===== src/rtl/dm_resp_pkg.sv =====
// dm_resp_pkg: opcodes, status codes, FSM states and address limit for dm_reg_responder
package dm_resp_pkg;
  localparam logic [7:0] OP_READ  = 8'h01;
  localparam logic [7:0] OP_WRITE = 8'h02;
  localparam logic [7:0] OP_SET   = 8'h03;
  localparam logic [7:0] OP_CLR   = 8'h04;
  localparam logic [7:0] ST_OK        = 8'h00;
  localparam logic [7:0] ST_BAD_OP    = 8'h01;
  localparam logic [7:0] ST_BAD_ADDR  = 8'h02;
  localparam logic [7:0] ST_READ_ONLY = 8'h03;
  localparam logic [23:0] REG_ADDR_MAX = 24'h00003C;
  typedef enum logic [1:0] {S_IDLE, S_EXEC, S_RESP} state_t;
endpackage


===== src/rtl/dm_resp_regfile.sv =====
// dm_resp_regfile: 15 writable 32-bit registers plus a read-only ID register at index 15
module dm_resp_regfile #(
  parameter logic [31:0] ID_VALUE = 32'h0D3B_0001
) (
  input  logic        clk2,
  input  logic        rst_n_ck2,
  input  logic        i_we,
  input  logic [3:0]  i_waddr,
  input  logic [31:0] i_wdata,
  input  logic [3:0]  i_raddr,
  output logic [31:0] o_rdata,
  output logic [31:0] o_reg0
);
  logic [31:0] r_mem [0:14];
  always_ff @(posedge clk2 or negedge rst_n_ck2)
    if (!rst_n_ck2) for (int i = 0; i < 15; i++) r_mem[i] <= '0;
    else if (i_we && i_waddr != 4'd15) r_mem[i_waddr] <= i_wdata;
  assign o_rdata = (i_raddr == 4'd15) ? ID_VALUE : r_mem[i_raddr];
  assign o_reg0  = r_mem[0];
endmodule


===== src/rtl/dm_reg_responder.sv =====
// dm_reg_responder: single-outstanding register request/response engine with a
// fixed execute-stage delay in front of a 16-entry register file
module dm_reg_responder
  import dm_resp_pkg::*;
#(
  parameter int          WAIT_CYCLES = 2,
  parameter logic [31:0] ID_VALUE    = 32'h0D3B_0001
) (
  input  logic        clk2,
  input  logic        rst_n_ck2,
  input  logic        req_vld_ck2,
  output logic        req_rdy_ck2,
  input  logic [23:0] req_addr_ck2,
  input  logic [31:0] req_data_ck2,
  input  logic [7:0]  req_op_ck2,
  output logic        resp_vld_ck2,
  input  logic        resp_rdy_ck2,
  output logic [23:0] resp_addr_ck2,
  output logic [31:0] resp_data_ck2,
  output logic [7:0]  resp_op_ck2,
  output logic [31:0] ctrl_reg_ck2
);
  state_t      r_state;
  logic [3:0]  r_cnt;
  logic [23:0] r_addr;
  logic [31:0] r_data;
  logic [7:0]  r_op;
  logic [31:0] r_resp_data;
  logic [7:0]  r_resp_op;
  logic        w_fire, w_done, w_bad_addr, w_known, w_ro, w_we;
  logic [7:0]  w_status;
  logic [31:0] w_rd, w_new;
  assign w_fire     = req_vld_ck2 && r_state == S_IDLE;
  assign w_done     = r_state == S_EXEC && r_cnt == 4'd0;
  assign w_bad_addr = (|r_addr[1:0]) || r_addr > REG_ADDR_MAX;
  assign w_known    = r_op == OP_READ || r_op == OP_WRITE || r_op == OP_SET || r_op == OP_CLR;
  assign w_ro       = r_addr[5:2] == 4'd15 && r_op != OP_READ;
  assign w_status   = w_bad_addr ? ST_BAD_ADDR : !w_known ? ST_BAD_OP : w_ro ? ST_READ_ONLY : ST_OK;
  assign w_new      = r_op == OP_WRITE ? r_data :
                      r_op == OP_SET   ? (w_rd | r_data) :
                      r_op == OP_CLR   ? (w_rd & ~r_data) : w_rd;
  // Error statuses never reach the write port, so the register file stays untouched
  assign w_we       = w_done && w_status == ST_OK && r_op != OP_READ;
  dm_resp_regfile #(.ID_VALUE(ID_VALUE)) u_regfile (
    .clk2      (clk2),
    .rst_n_ck2 (rst_n_ck2),
    .i_we      (w_we),
    .i_waddr   (r_addr[5:2]),
    .i_wdata   (w_new),
    .i_raddr   (r_addr[5:2]),
    .o_rdata   (w_rd),
    .o_reg0    (ctrl_reg_ck2)
  );
  always_ff @(posedge clk2 or negedge rst_n_ck2)
    if (!rst_n_ck2) begin
      r_state     <= S_IDLE;
      r_cnt       <= '0;
      r_addr      <= '0;
      r_data      <= '0;
      r_op        <= '0;
      r_resp_data <= '0;
      r_resp_op   <= '0;
    end else begin
      case (r_state)
        S_IDLE: if (w_fire) begin
          r_state <= S_EXEC;
          r_cnt   <= 4'(WAIT_CYCLES);
          r_addr  <= req_addr_ck2;
          r_data  <= req_data_ck2;
          r_op    <= req_op_ck2;
        end
        S_EXEC: if (w_done) begin
          r_state     <= S_RESP;
          r_resp_op   <= w_status;
          r_resp_data <= (w_status == ST_OK) ? w_new : '0;
        end else r_cnt <= r_cnt - 4'd1;
        default: if (resp_rdy_ck2) r_state <= S_IDLE;
      endcase
    end
  assign req_rdy_ck2   = r_state == S_IDLE;
  assign resp_vld_ck2  = r_state == S_RESP;
  assign resp_addr_ck2 = r_addr;
  assign resp_data_ck2 = r_resp_data;
  assign resp_op_ck2   = r_resp_op;
endmodule

===== config.mk =====
export PLATFORM = ihp-sg13g2
export DESIGN_NAME = dm_reg_responder
export DESIGN_NICKNAME = d
export VERILOG_FILES = /design/src/rtl/dm_resp_pkg.sv /design/src/rtl/dm_resp_regfile.sv /design/src/rtl/dm_reg_responder.sv
export SDC_FILE = /design/constraint.sdc
export NUM_CORES = 1
export LEC_CHECK = 0
export ABC_AREA = 1
export BUFFER_PORTS_ARGS = -buffer_cell sg13g2_buf_4
export CAP_MARGIN = 10
export CELL_PAD_IN_SITES_DETAIL_PLACEMENT = 1
export CELL_PAD_IN_SITES_GLOBAL_PLACEMENT = 1
export CORE_MARGIN = 25
export CORE_UTILIZATION = 48
export DETAILED_ROUTE_END_ITERATION = 8
export PLACE_DENSITY = 0.86
export SYNTH_ARGS = -nofsm -noshare
export SYNTH_HDL_FRONTEND = slang
export SYNTH_SLANG_ARGS = --single-unit
export TNS_END_PERCENT = 100

===== constraint.sdc =====
create_clock -name clk2 -period 1.8 [get_ports clk2]
set_input_delay 0.36 -clock clk2 [delete_from_list [all_inputs] [get_ports clk2]]
set_output_delay 0.36 -clock clk2 [all_outputs]
set_load 0.05 [all_outputs]

==> reports/metrics.yaml, run 1 <==
pwr:
  max-vdd-ir-drop_v: 0.0207
  p_leak_nw: 2920
  pwr_density_cell_mw_per_mm2: 594
global_routing:
  sum_of_overflow_across_all_layers_after_global_routing: 0
  global_route_wire_length_before_repair_um: 259000
  initial_antenna_violation_count: 0
  grt_start_max_net_pins: 17
  first_global_vias: 30200
  groute.usage.overall_pct: 14.9
synth:
  synth_seq_cells: 584
  synth-seq-area-share_pct: 51.2
  synth_ff_type: "dfrbpq_1"
  synth.avg_cell_area_um2: 14.5
  postSynthCellCount: 3853
  synth_simple_gate_area_share_pct: 37.5
  synth_cell_types: 26
  synthMostInstantiatedCell: "nand2_1"
  synth_common_cells: "2060 x nand2_1, 584 x dfrbpq_1, 335 x nor2_1"
  yosys.area_share.xor_xnor_pct: 0
  post_synthesis_mux_area_share_pct: 1.88
  ys_warn_count: 1
  synth_compound_area_share_pct: 1.02
  synthDominantCellAreaShare_pct: 51.2
  syn_area_mm2: 0.0559
  synth_top_cell_by_area: "dfrbpq_1"
  ys_top_cells_by_area: "dfrbpq_1 51%, nand2_1 27%, nor2_1 4.4%, nand3_1 3.5%, buf_4 3.0%"
  synth_comb_area_leader: "simple AND/OR/NAND/NOR gates"
detailed_routing:
  detailed_route_via_count: 31900
  wire_per_inst_um: 43.2
  drt-initial-drc-count: 3276
  routedLengthmetal2_um: 88200
  routed_via_density: 7.11
  drt-pass1-iter-count: 5
  post-route-drc-count: 0
  top_routing_layer_used: "Metal5"
  metal4_wirelength_um: 23200
  metal3WireLength_um: 80800
  final_antenna_net_count: 0
  routed_wl_um: 194000
sta:
  drv_fanout: 1
  clock-skew-final_ps: 29.2
  finalWorstPathRequiredPeriod_ps: 1920
  setup_viol: 179
  number_of_max_slew_violations_in_the_final_report: 0
  setup_repair_after_global_routing_missed_its_margin: "yes"
  timing.fmax_ghz: 0.521
  slew-limit-headroom_pct: 86.7
  setup_ws_ps: -121
  worst_slew_pin_slew_ps: 332
  period_share_pct: 107
  finalHoldWorstSlack_ps: 199
  report.final.hold_viol_count: 0
setup_path:
  critical-path-top-delay-family: "simple AND/OR/NAND/NOR gates"
  cp.buffers_inverters: 4
  series_of_cell_instances_along_the_critical_path: "buf_1 -> nor2_2 -> buf_8 -> buf_4 -> nand2_1 -> nor2b_1 -> nor2_1 -> nor2_1 -> nand2_1 -> nand2_1 -> nand2_1 -> buf_1 -> nand2_1 -> nand2_1"
  cp.arrival_ps: 2150
  setup.reg_to_reg.worst_slack_ps: -120
  timing.reg2reg.worst_path_depth: 14
  crit_start: "resp_addr_ck2[2]"
  crit_required_ps: 2030
  critPathSlowestCell: "dfrbpq_2"
  worst_r2r_dst: "u_regfile.r_mem[193]"
  rr_startpoint: "resp_addr_ck2[2]"
  critPathMaxStageDelay_ps: 220
  classification_of_the_worst_setup_path: "register to register"
  endpoint_kind: "register"
  timing.critical_path.mode_cell: "nand2_1"
  crit_path_max_fanout: 8
  crit_path_launch_type: "register"
clocking:
  h-tree-depth: 4
  cts_sinks: 584
  hold_buffers: 0
  tritoncts: "done"
  cts-root-to-sink-buffers: 3
  clk_pin_slew_ps: 30
  worst_skew_pair.late_latency_ps: 360
  cts_inserted_buffers: 90
  cts.root.buffer_cell: "buf_16"
min_path:
  worst_hold_path_type: "primary input to register"
  whs_endpoint: "r_data[16]"
  worst_hold_startpoint: "req_data_ck2[16]"
  worstHoldPathCells: 2
place:
  placement.cell_area_mm2: 0.0613
  dp.cells: 4329
  dp_hpwl_um: 118000
  gp_congestion: 0.540
  pre_cts_ws_ps: -32.8
  port_buffer_count: 159
outcome:
  violations: "fanout limit, setup timing"
  run_status: "finished with violations"
die:
  die_x_um: 391
  rows: 89
  dieArea_mm2: 0.153
  tapCellCount: 0
  core_region_area_mm2: 0.114
  io-pin-count: 166
  die_height_um: 391
  floorplan.initialDensity_pct: 48.8
final_layout:
  finish.cell_count_without_fillers: 4481
  layout-area-overhead-vs-synth_pct: 20.6
  final_design_area_no_fill_mm2: 0.0674
  drive_above_1_share_pct: 19.6
  layout.core_utilization_pct: 58.8
  nNetsFinal: 4544
  diodes: 0
  filler_cell_count: 7582
flow_run:
  timing.max_cap.violations: 0
==> worst max path at each step <==
stage | slack [ps] | end | depth (start not counted)
6_report | -120 | u_regfile.r_mem[193] | 14
5_1_grt | -190 | u_regfile.r_mem[164] | 13
4_1_cts | 3 | u_regfile.r_mem[172] | 12
3_5_place_dp | -30 | u_regfile.r_mem[35] | 15
3_3_place_gp | 3 | u_regfile.o_reg0[12] | 12
2_1_floorplan | 200 | resp_data_ck2[14] | 18
==> kinds of logic after synthesis <==
kind of cell | count (synthesis)
AND/OR/NAND/NOR | 2766
multiplexers | 58
AO/OA/AOI/OAI | 62
other | 1
flip-flops | 584
buffers and inverters | 382
==> state kept, by name, indices dropped and copies added (netlist names) <==
name              count
r_cnt                 4
r_data               32
r_op                  8
r_state               2
resp_addr_ck2        24
resp_data_ck2        32
resp_op_ck2           2
u_regfile.o_reg0     32
u_regfile.r_mem     448
==> final cells by class <==
type / count / area [um2] / area share, %
flip-flops and latches: 584 / 28600 / 42.5
repair buffers: 881 / 11300 / 16.7
clock buffers: 97 / 4400 / 6.53
inverters: 27 / 156 / 0.232
tie cells: 6 / 43.5 / 0.0647
multi-input cells: 2886 / 22900 / 34.0
==> through the flow <==
step / setup TNS (ps) / total power, mW
floorplan: 0 / 22.8
global placement: 0 / 26.4
detailed placement: -343 / 26.6
CTS: 0 / 38.7
global route: -30710 / 40.7
finish: -5680 / 40.0
==> power breakdown <==
| group | internal [mW] | switching (mW) | total, mW |
|---|---|---|---|
| Sequential | 18.6 | 0.616 | 19.2 |
| Clock | 7.83 | 4.47 | 12.3 |
| Combinational | 3.16 | 5.30 | 8.46 |
| Total | 29.6 | 10.4 | 40.0 |
==> placed cells by master (no fill, tap or decap), types with 5 or more instances in the layout <==
master    instances
nand2_1        2031
dfrbpq_1        577
nor2_1          295
buf_1           284
buf_4           267
nand3_1         216
buf_2           177
buf_8           148
nand2_2         120
buf_16          102
mux2_1           58
a21oi_1          48
nor2_2           48
nor2b_1          33
inv_1            22
nand4_1          16
o21ai_1          10
dfrbpq_2          7
tielo             6
inv_2             5
==> per-layer routing <==
| metal | GRT usage [%] | vias to the layer above |
|---|---|---|
| Metal1 | - | 13500 |
| Metal2 | 35.9 | 15700 |
| Metal3 | 23.2 | 2491 |
| Metal4 | 1.49 | 106 |
| Metal5 | 0.150 | - |
==> timing repair <==
| item | in CTS | in global routing |
|---|---|---|
| endpoints found under the setup margin | 357 | 511 |
| setup buffers | 19 | 37 |
| pin swaps | 3 | 17 |
| gates resized for setup | 53 | 216 |
No activity file was read; power rests on OpenSTA's default activity.
==> run 2, diff against run 1 <==
--- a/config.mk
+++ b/config.mk
@@ -13,8 +13,10 @@
 export CORE_MARGIN = 25
 export CORE_UTILIZATION = 48
 export DETAILED_ROUTE_END_ITERATION = 8
+export MAX_ROUTING_LAYER = Metal4
 export PLACE_DENSITY = 0.86
+export SLEW_MARGIN = 20
 export SYNTH_ARGS = -nofsm -noshare
 export SYNTH_HDL_FRONTEND = slang
 export SYNTH_SLANG_ARGS = --single-unit
-export TNS_END_PERCENT = 100
+export TNS_END_PERCENT = 30
==> reports/metrics.yaml, run 2 (synthesized netlist as in run 1, its figures left out) <==
pwr:
  share_seq_of_total_power_pct: 48.4
  cell_internal_pwr_mw: 29.5
  pwr_density_cell_mw_per_mm2: 594
  clock_power_share_pct: 30.8
  power_mw: 39.7
  p_switching_mw: 10.3
  switching_share_pct: 25.9
  share_comb_of_total_power_pct: 20.8
  max-vdd-ir-drop_v: 0.0240
  p_leak_nw: 2940
clocking:
  tritoncts: "done"
  h-tree-depth: 4
  cts-root-to-sink-buffers: 3
  cts_sinks: 584
  cts.root.buffer_cell: "buf_16"
  worst_skew_pair.late_latency_ps: 350
  clk_pin_slew_ps: 30
  cts_inserted_buffers: 90
  hold_buffers: 0
place:
  gp_congestion: 0.673
  pre_cts_ws_ps: -32.8
  placement.cell_area_mm2: 0.0613
  port_buffer_count: 159
  dp_hpwl_um: 118000
sta:
  report.final.hold_viol_count: 0
  finalHoldWorstSlack_ps: 211
  drv_fanout: 1
  period_share_pct: 107
  setup_viol: 81
  finalWorstPathRequiredPeriod_ps: 1920
  timing.fmax_ghz: 0.520
  slew-limit-headroom_pct: 86.6
  setup_ws_ps: -123
  setup_repair_after_global_routing_missed_its_margin: "yes"
  number_of_max_slew_violations_in_the_final_report: 0
  clock-skew-final_ps: 16.4
  worst_slew_pin_slew_ps: 335
global_routing:
  global_route_wire_length_before_repair_um: 250000
  first_global_vias: 29900
  initial_antenna_violation_count: 0
  sum_of_overflow_across_all_layers_after_global_routing: 0
  groute.usage.overall_pct: 19.7
  grt_start_max_net_pins: 17
detailed_routing:
  drt-initial-drc-count: 2999
  wire_per_inst_um: 42.2
  metal3WireLength_um: 81600
  final_antenna_net_count: 0
  detailed_route_via_count: 31200
  metal4_wirelength_um: 20100
  routedLengthmetal2_um: 87100
  drt-pass1-iter-count: 5
  routed_wl_um: 189000
  routed_via_density: 6.97
  post-route-drc-count: 0
final_layout:
  diodes: 0
  drive_above_1_share_pct: 18.9
  registers.top_by_ff_count: "u_regfile.r_mem"
  layout.cells.most_common: "nand2_1"
  multiInputGateArea_mm2: 0.0228
  filler_cell_count: 7582
  layout.area.seq_mm2: 0.0286
  layout-area-overhead-vs-synth_pct: 19.8
  final_design_area_no_fill_mm2: 0.0669
  mostFrequentLayoutCells: "2042 x nand2_1, 579 x dfrbpq_1, 303 x nor2_1, 289 x buf_1, 283 x buf_4"
  nNetsFinal: 4538
  largest_register_ff_count: 448
flow_run:
  timing.max_cap.violations: 0
setup_path:
  endpoint_kind: "register"
  cp.arrival_ps: 2150
  classification_of_the_worst_setup_path: "register to register"
  crit_required_ps: 2030
  crit_path_launch_type: "register"
  crit_path_max_fanout: 8
outcome:
  run_status: "finished with violations"
  violations: "fanout limit, setup timing"
die:
  floorplan.initialDensity_pct: 48.8
  die_height_um: 391
  tapCellCount: 0
  core_region_area_mm2: 0.114
  rows: 89
  dieArea_mm2: 0.153
  io-pin-count: 166
  die_x_um: 391
min_path:
  worst_hold_path_type: "primary input to register"
## run 2: metal layers
layer,vias up,global-route usage (%),share of wire [%]
Metal4,0,1.26,11
Metal5,-,-,0
Metal1,13500,-,-
Metal2,15500,34.4,46
Metal3,2230,22.8,43
## run 2: layout make-up
class / instances / area share (%)
Clock buffer: 97 / 6.57
Inverter: 27 / 0.233
Multi-Input combinational cell: 2886 / 34.1
Sequential cell: 584 / 42.8
Tie cell: 6 / 0.0651
Timing Repair Buffer: 875 / 16.3
## run 2: worst max-delay path, cell delays in order, from the launching register on
cell and delay [ps]:
dfrbpq_2 220, nor2_2 130, buf_4 190, buf_4 160, buf_1 160, nand2_1 120, nand2_1 80, nor2_1 60
nor2_1 80, nor2_1 60, nand2_1 80, nand2_1 90, nand2_2 80, buf_2 130, nand2_1 100, nand2_1 50
## run 2: worst paths after layout
path                                         to  cells after the start  slack (ps)                  from
setup / recovery           u_regfile.r_mem[349]                     15        -120      resp_addr_ck2[3]
hold / removal                       r_data[16]                      2         210      req_data_ck2[16]
setup reg to reg           u_regfile.r_mem[349]                     15        -120      resp_addr_ck2[3]
hold reg to reg            u_regfile.r_mem[438]                      2         290  u_regfile.r_mem[438]
max in group asynchronous  u_regfile.r_mem[266]                      4         840             rst_n_ck2
min in group asynchronous  u_regfile.r_mem[334]                      2         380             rst_n_ck2
## run 2: power groups by stage
stage	combinational (mW)	sequential, mW	clock (mW)
after floorplan	3.29	19.5	0
after global placement	7.20	19.2	0
after detailed placement	7.34	19.3	0
after CTS	7.55	19.2	12.0
after global routing	8.56	19.3	12.6
final	8.26	19.3	12.2
## run 2: what timing repair did
item | CTS | global route
gates resized for setup | 52 | 153
pin swaps | 2 | 19
setup endpoints to repair | 357 | 512
setup buffers | 16 | 33
## run 2: per-stage QoR
step / cells / util, % / TNS (ps)
6_report: 4475 / 58.5 / -2500
5_1_grt: 4475 / 58.5 / -21380
4_1_cts: 4442 / 57.7 / -367
3_5_place_dp: 4329 / 53.5 / -343
3_3_place_gp: 4329 / 53.5 / 0
2_1_floorplan: 3858 / - / 0
==> run 3, diff against run 2 <==
--- a/config.mk
+++ b/config.mk
@@ -5,16 +5,16 @@
 export SDC_FILE = /design/constraint.sdc
 export NUM_CORES = 1
 export LEC_CHECK = 0
-export ABC_AREA = 1
 export BUFFER_PORTS_ARGS = -buffer_cell sg13g2_buf_4
 export CAP_MARGIN = 10
 export CELL_PAD_IN_SITES_DETAIL_PLACEMENT = 1
 export CELL_PAD_IN_SITES_GLOBAL_PLACEMENT = 1
 export CORE_MARGIN = 25
-export CORE_UTILIZATION = 48
+export CORE_UTILIZATION = 50
 export DETAILED_ROUTE_END_ITERATION = 8
 export MAX_ROUTING_LAYER = Metal4
-export PLACE_DENSITY = 0.86
+export PLACE_DENSITY = 0.85
+export SKIP_LAST_GASP = 1
 export SLEW_MARGIN = 20
 export SYNTH_ARGS = -nofsm -noshare
 export SYNTH_HDL_FRONTEND = slang
==> reports/metrics.yaml, run 3 <==
outcome:
  run_status: "finished with violations"
  violations: "fanout limit, setup timing"
sta:
  setup_viol: 426
  setup_repair_after_global_routing_missed_its_margin: "yes"
  worst_slew_pin_slew_ps: 330
  finalHoldWorstSlack_ps: 180
  timing.fmax_ghz: 0.503
  slew-limit-headroom_pct: 86.8
  number_of_max_slew_violations_in_the_final_report: 0
  period_share_pct: 110
  drv_fanout: 1
  report.final.hold_viol_count: 0
  finalWorstPathRequiredPeriod_ps: 1990
  setup_ws_ps: -187
  clock-skew-final_ps: 16.5
clocking:
  cts_inserted_buffers: 90
  worst_skew_pair.late_latency_ps: 350
  cts_sinks: 584
  h-tree-depth: 4
  cts.root.buffer_cell: "buf_16"
  hold_buffers: 0
  cts-root-to-sink-buffers: 3
  tritoncts: "done"
  clk_pin_slew_ps: 30
setup_path:
  series_of_cell_instances_along_the_critical_path: "buf_1 -> buf_2 -> mux4_1 -> nand3_1 -> and3_1 -> a21o_1 -> buf_2 -> o21ai_1"
  critical-path-top-delay-family: "buffers and inverters"
  crit_required_ps: 1960
  critPathSlowestCell: "mux4_1"
  cp.arrival_ps: 2150
  cp.buffers_inverters: 3
  endpoint_kind: "register"
  timing.critical_path.mode_cell: "buf_2"
  setup.reg_to_reg.worst_slack_ps: -190
  classification_of_the_worst_setup_path: "register to register"
  crit_path_max_fanout: 8
  crit_path_launch_type: "register"
  critPathMaxStageDelay_ps: 290
pwr:
  p_leak_nw: 2570
  pwr_density_cell_mw_per_mm2: 640
  max-vdd-ir-drop_v: 0.0250
final_layout:
  layout.cells.most_common: "dfrbpq_1"
  nNetsFinal: 3230
  layout-area-overhead-vs-synth_pct: 24.5
  layout.core_utilization_pct: 62.8
  drive_above_1_share_pct: 20.6
  registers.top_by_ff_count: "u_regfile.r_mem"
  largest_register_ff_count: 448
  finish.cell_count_without_fillers: 3167
  multiInputGateArea_mm2: 0.0191
  diodes: 0
  mostFrequentLayoutCells: "578 x dfrbpq_1, 523 x nand2_1, 501 x o21ai_1, 293 x buf_1, 234 x mux2_1"
  layout.area.seq_mm2: 0.0286
  filler_cell_count: 5691
die:
  die_height_um: 370
  die_x_um: 370
  io-pin-count: 166
  floorplan.initialDensity_pct: 50.4
  dieArea_mm2: 0.137
  tapCellCount: 0
  rows: 84
  core_region_area_mm2: 0.101
detailed_routing:
  routed_wl_um: 169000
  wire_per_inst_um: 53.3
  drt-pass1-iter-count: 6
  metal3WireLength_um: 64000
  metal4_wirelength_um: 22000
  routed_via_density: 8.25
  routedLengthmetal2_um: 82800
  drt-initial-drc-count: 2662
  post-route-drc-count: 0
  final_antenna_net_count: 0
  detailed_route_via_count: 26100
global_routing:
  initial_antenna_violation_count: 0
  sum_of_overflow_across_all_layers_after_global_routing: 0
  first_global_vias: 24300
  global_route_wire_length_before_repair_um: 210000
  grt_start_max_net_pins: 17
  groute.usage.overall_pct: 18.4
place:
  port_buffer_count: 159
  dp_hpwl_um: 90400
  dp.cells: 2969
  gp_congestion: 0.677
synth:
  syn_area_mm2: 0.0511
  synthDominantCellAreaShare_pct: 56.0
  synth-seq-area-share_pct: 56.0
  synth_common_cells: "584 x dfrbpq_1, 556 x nand2_1, 501 x o21ai_1"
  synth_ff_type: "dfrbpq_1"
  synth.avg_cell_area_um2: 19.8
  ys_warn_count: 1
  postSynthCellCount: 2578
  synth_top_cell_by_area: "dfrbpq_1"
  synth_cell_types: 31
  synthMostInstantiatedCell: "dfrbpq_1"
  synth_seq_cells: 584
  ys_top_cells_by_area: "dfrbpq_1 56%, o21ai_1 8.9%, mux2_1 8.3%, nand2_1 7.9%, mux4_1 6.6%"
min_path:
  worst_hold_path_type: "primary input to register"
flow_run:
  timing.max_cap.violations: 0
==> run 3: per-stage QoR <==
stage | setup slack [ps] | setup TNS, ps | instance area [um2] | power [mW]
2_1_floorplan | 17.6 | 0 | 51200 | 24.8
3_3_place_gp | -203 | -9910 | 55800 | 27.5
3_5_place_dp | -267 | -21850 | 55800 | 27.7
4_1_cts | -27.9 | -212 | 60700 | 39.6
5_1_grt | -287 | -72820 | 63600 | 41.3
6_report | -187 | -27150 | 63600 | 40.7
==> run 3: report_power, final <==
group          total [mW]  switching (mW)  internal, mW
combinational        9.36            4.45          4.91
sequential           19.1           0.473          18.6
clock                12.3            4.46          7.83
==> run 3: layout make-up <==
type	instances	area share [%]
Tie cell	6	0.0684
Clock buffer	97	6.91
Sequential cell	584	45.0
Inverter	36	0.308
Timing Repair Buffer	799	17.8
Multi-Input combinational cell	1645	30.0
==> run 3: what timing repair did <==
action,in CTS,in global routing
setup buffers,26,81
setup endpoints to repair,474,484
pin swaps,16,55
resized for setup,42,255
==> run 3: cell families after synthesis <==
group	Yosys count	synth area share, %
multiplexers	322	14.9
AO/OA/AOI/OAI	563	10.3
AND/OR/NAND/NOR	760	11.8
flip-flops	584	56.0
buffers and inverters	348	7.01
other	1	0.0142
==> run 3: metal layers <==
layer   track usage (%)  up-vias  share of wire [%]
Metal1                -    10600                  -
Metal2             34.5    13400                 49
Metal3             18.8     2170                 38
Metal4             1.73        0                 13
Metal5                -        -                  0
==> run 3: worst paths after layout <==
check,from,end,cells past startpoint
min in group asynchronous,rst_n_ck2,u_regfile.r_mem[333],2
max reg2reg,resp_addr_ck2[3],u_regfile.r_mem[39],8
max in group asynchronous,rst_n_ck2,u_regfile.r_mem[217],4
max,resp_addr_ck2[3],u_regfile.r_mem[39],8
min reg2reg,u_regfile.r_mem[175],u_regfile.r_mem[175],2
min,req_data_ck2[2],r_data[2],3
==> run 3: worst register-to-register path, stage delays in order (launching register included) <==
cell and delay [ps]:
dfrbpq_1 250, buf_1 180, buf_2 280, mux4_1 290, nand3_1 160, and3_1 130
a21o_1 130, buf_2 140, o21ai_1 230
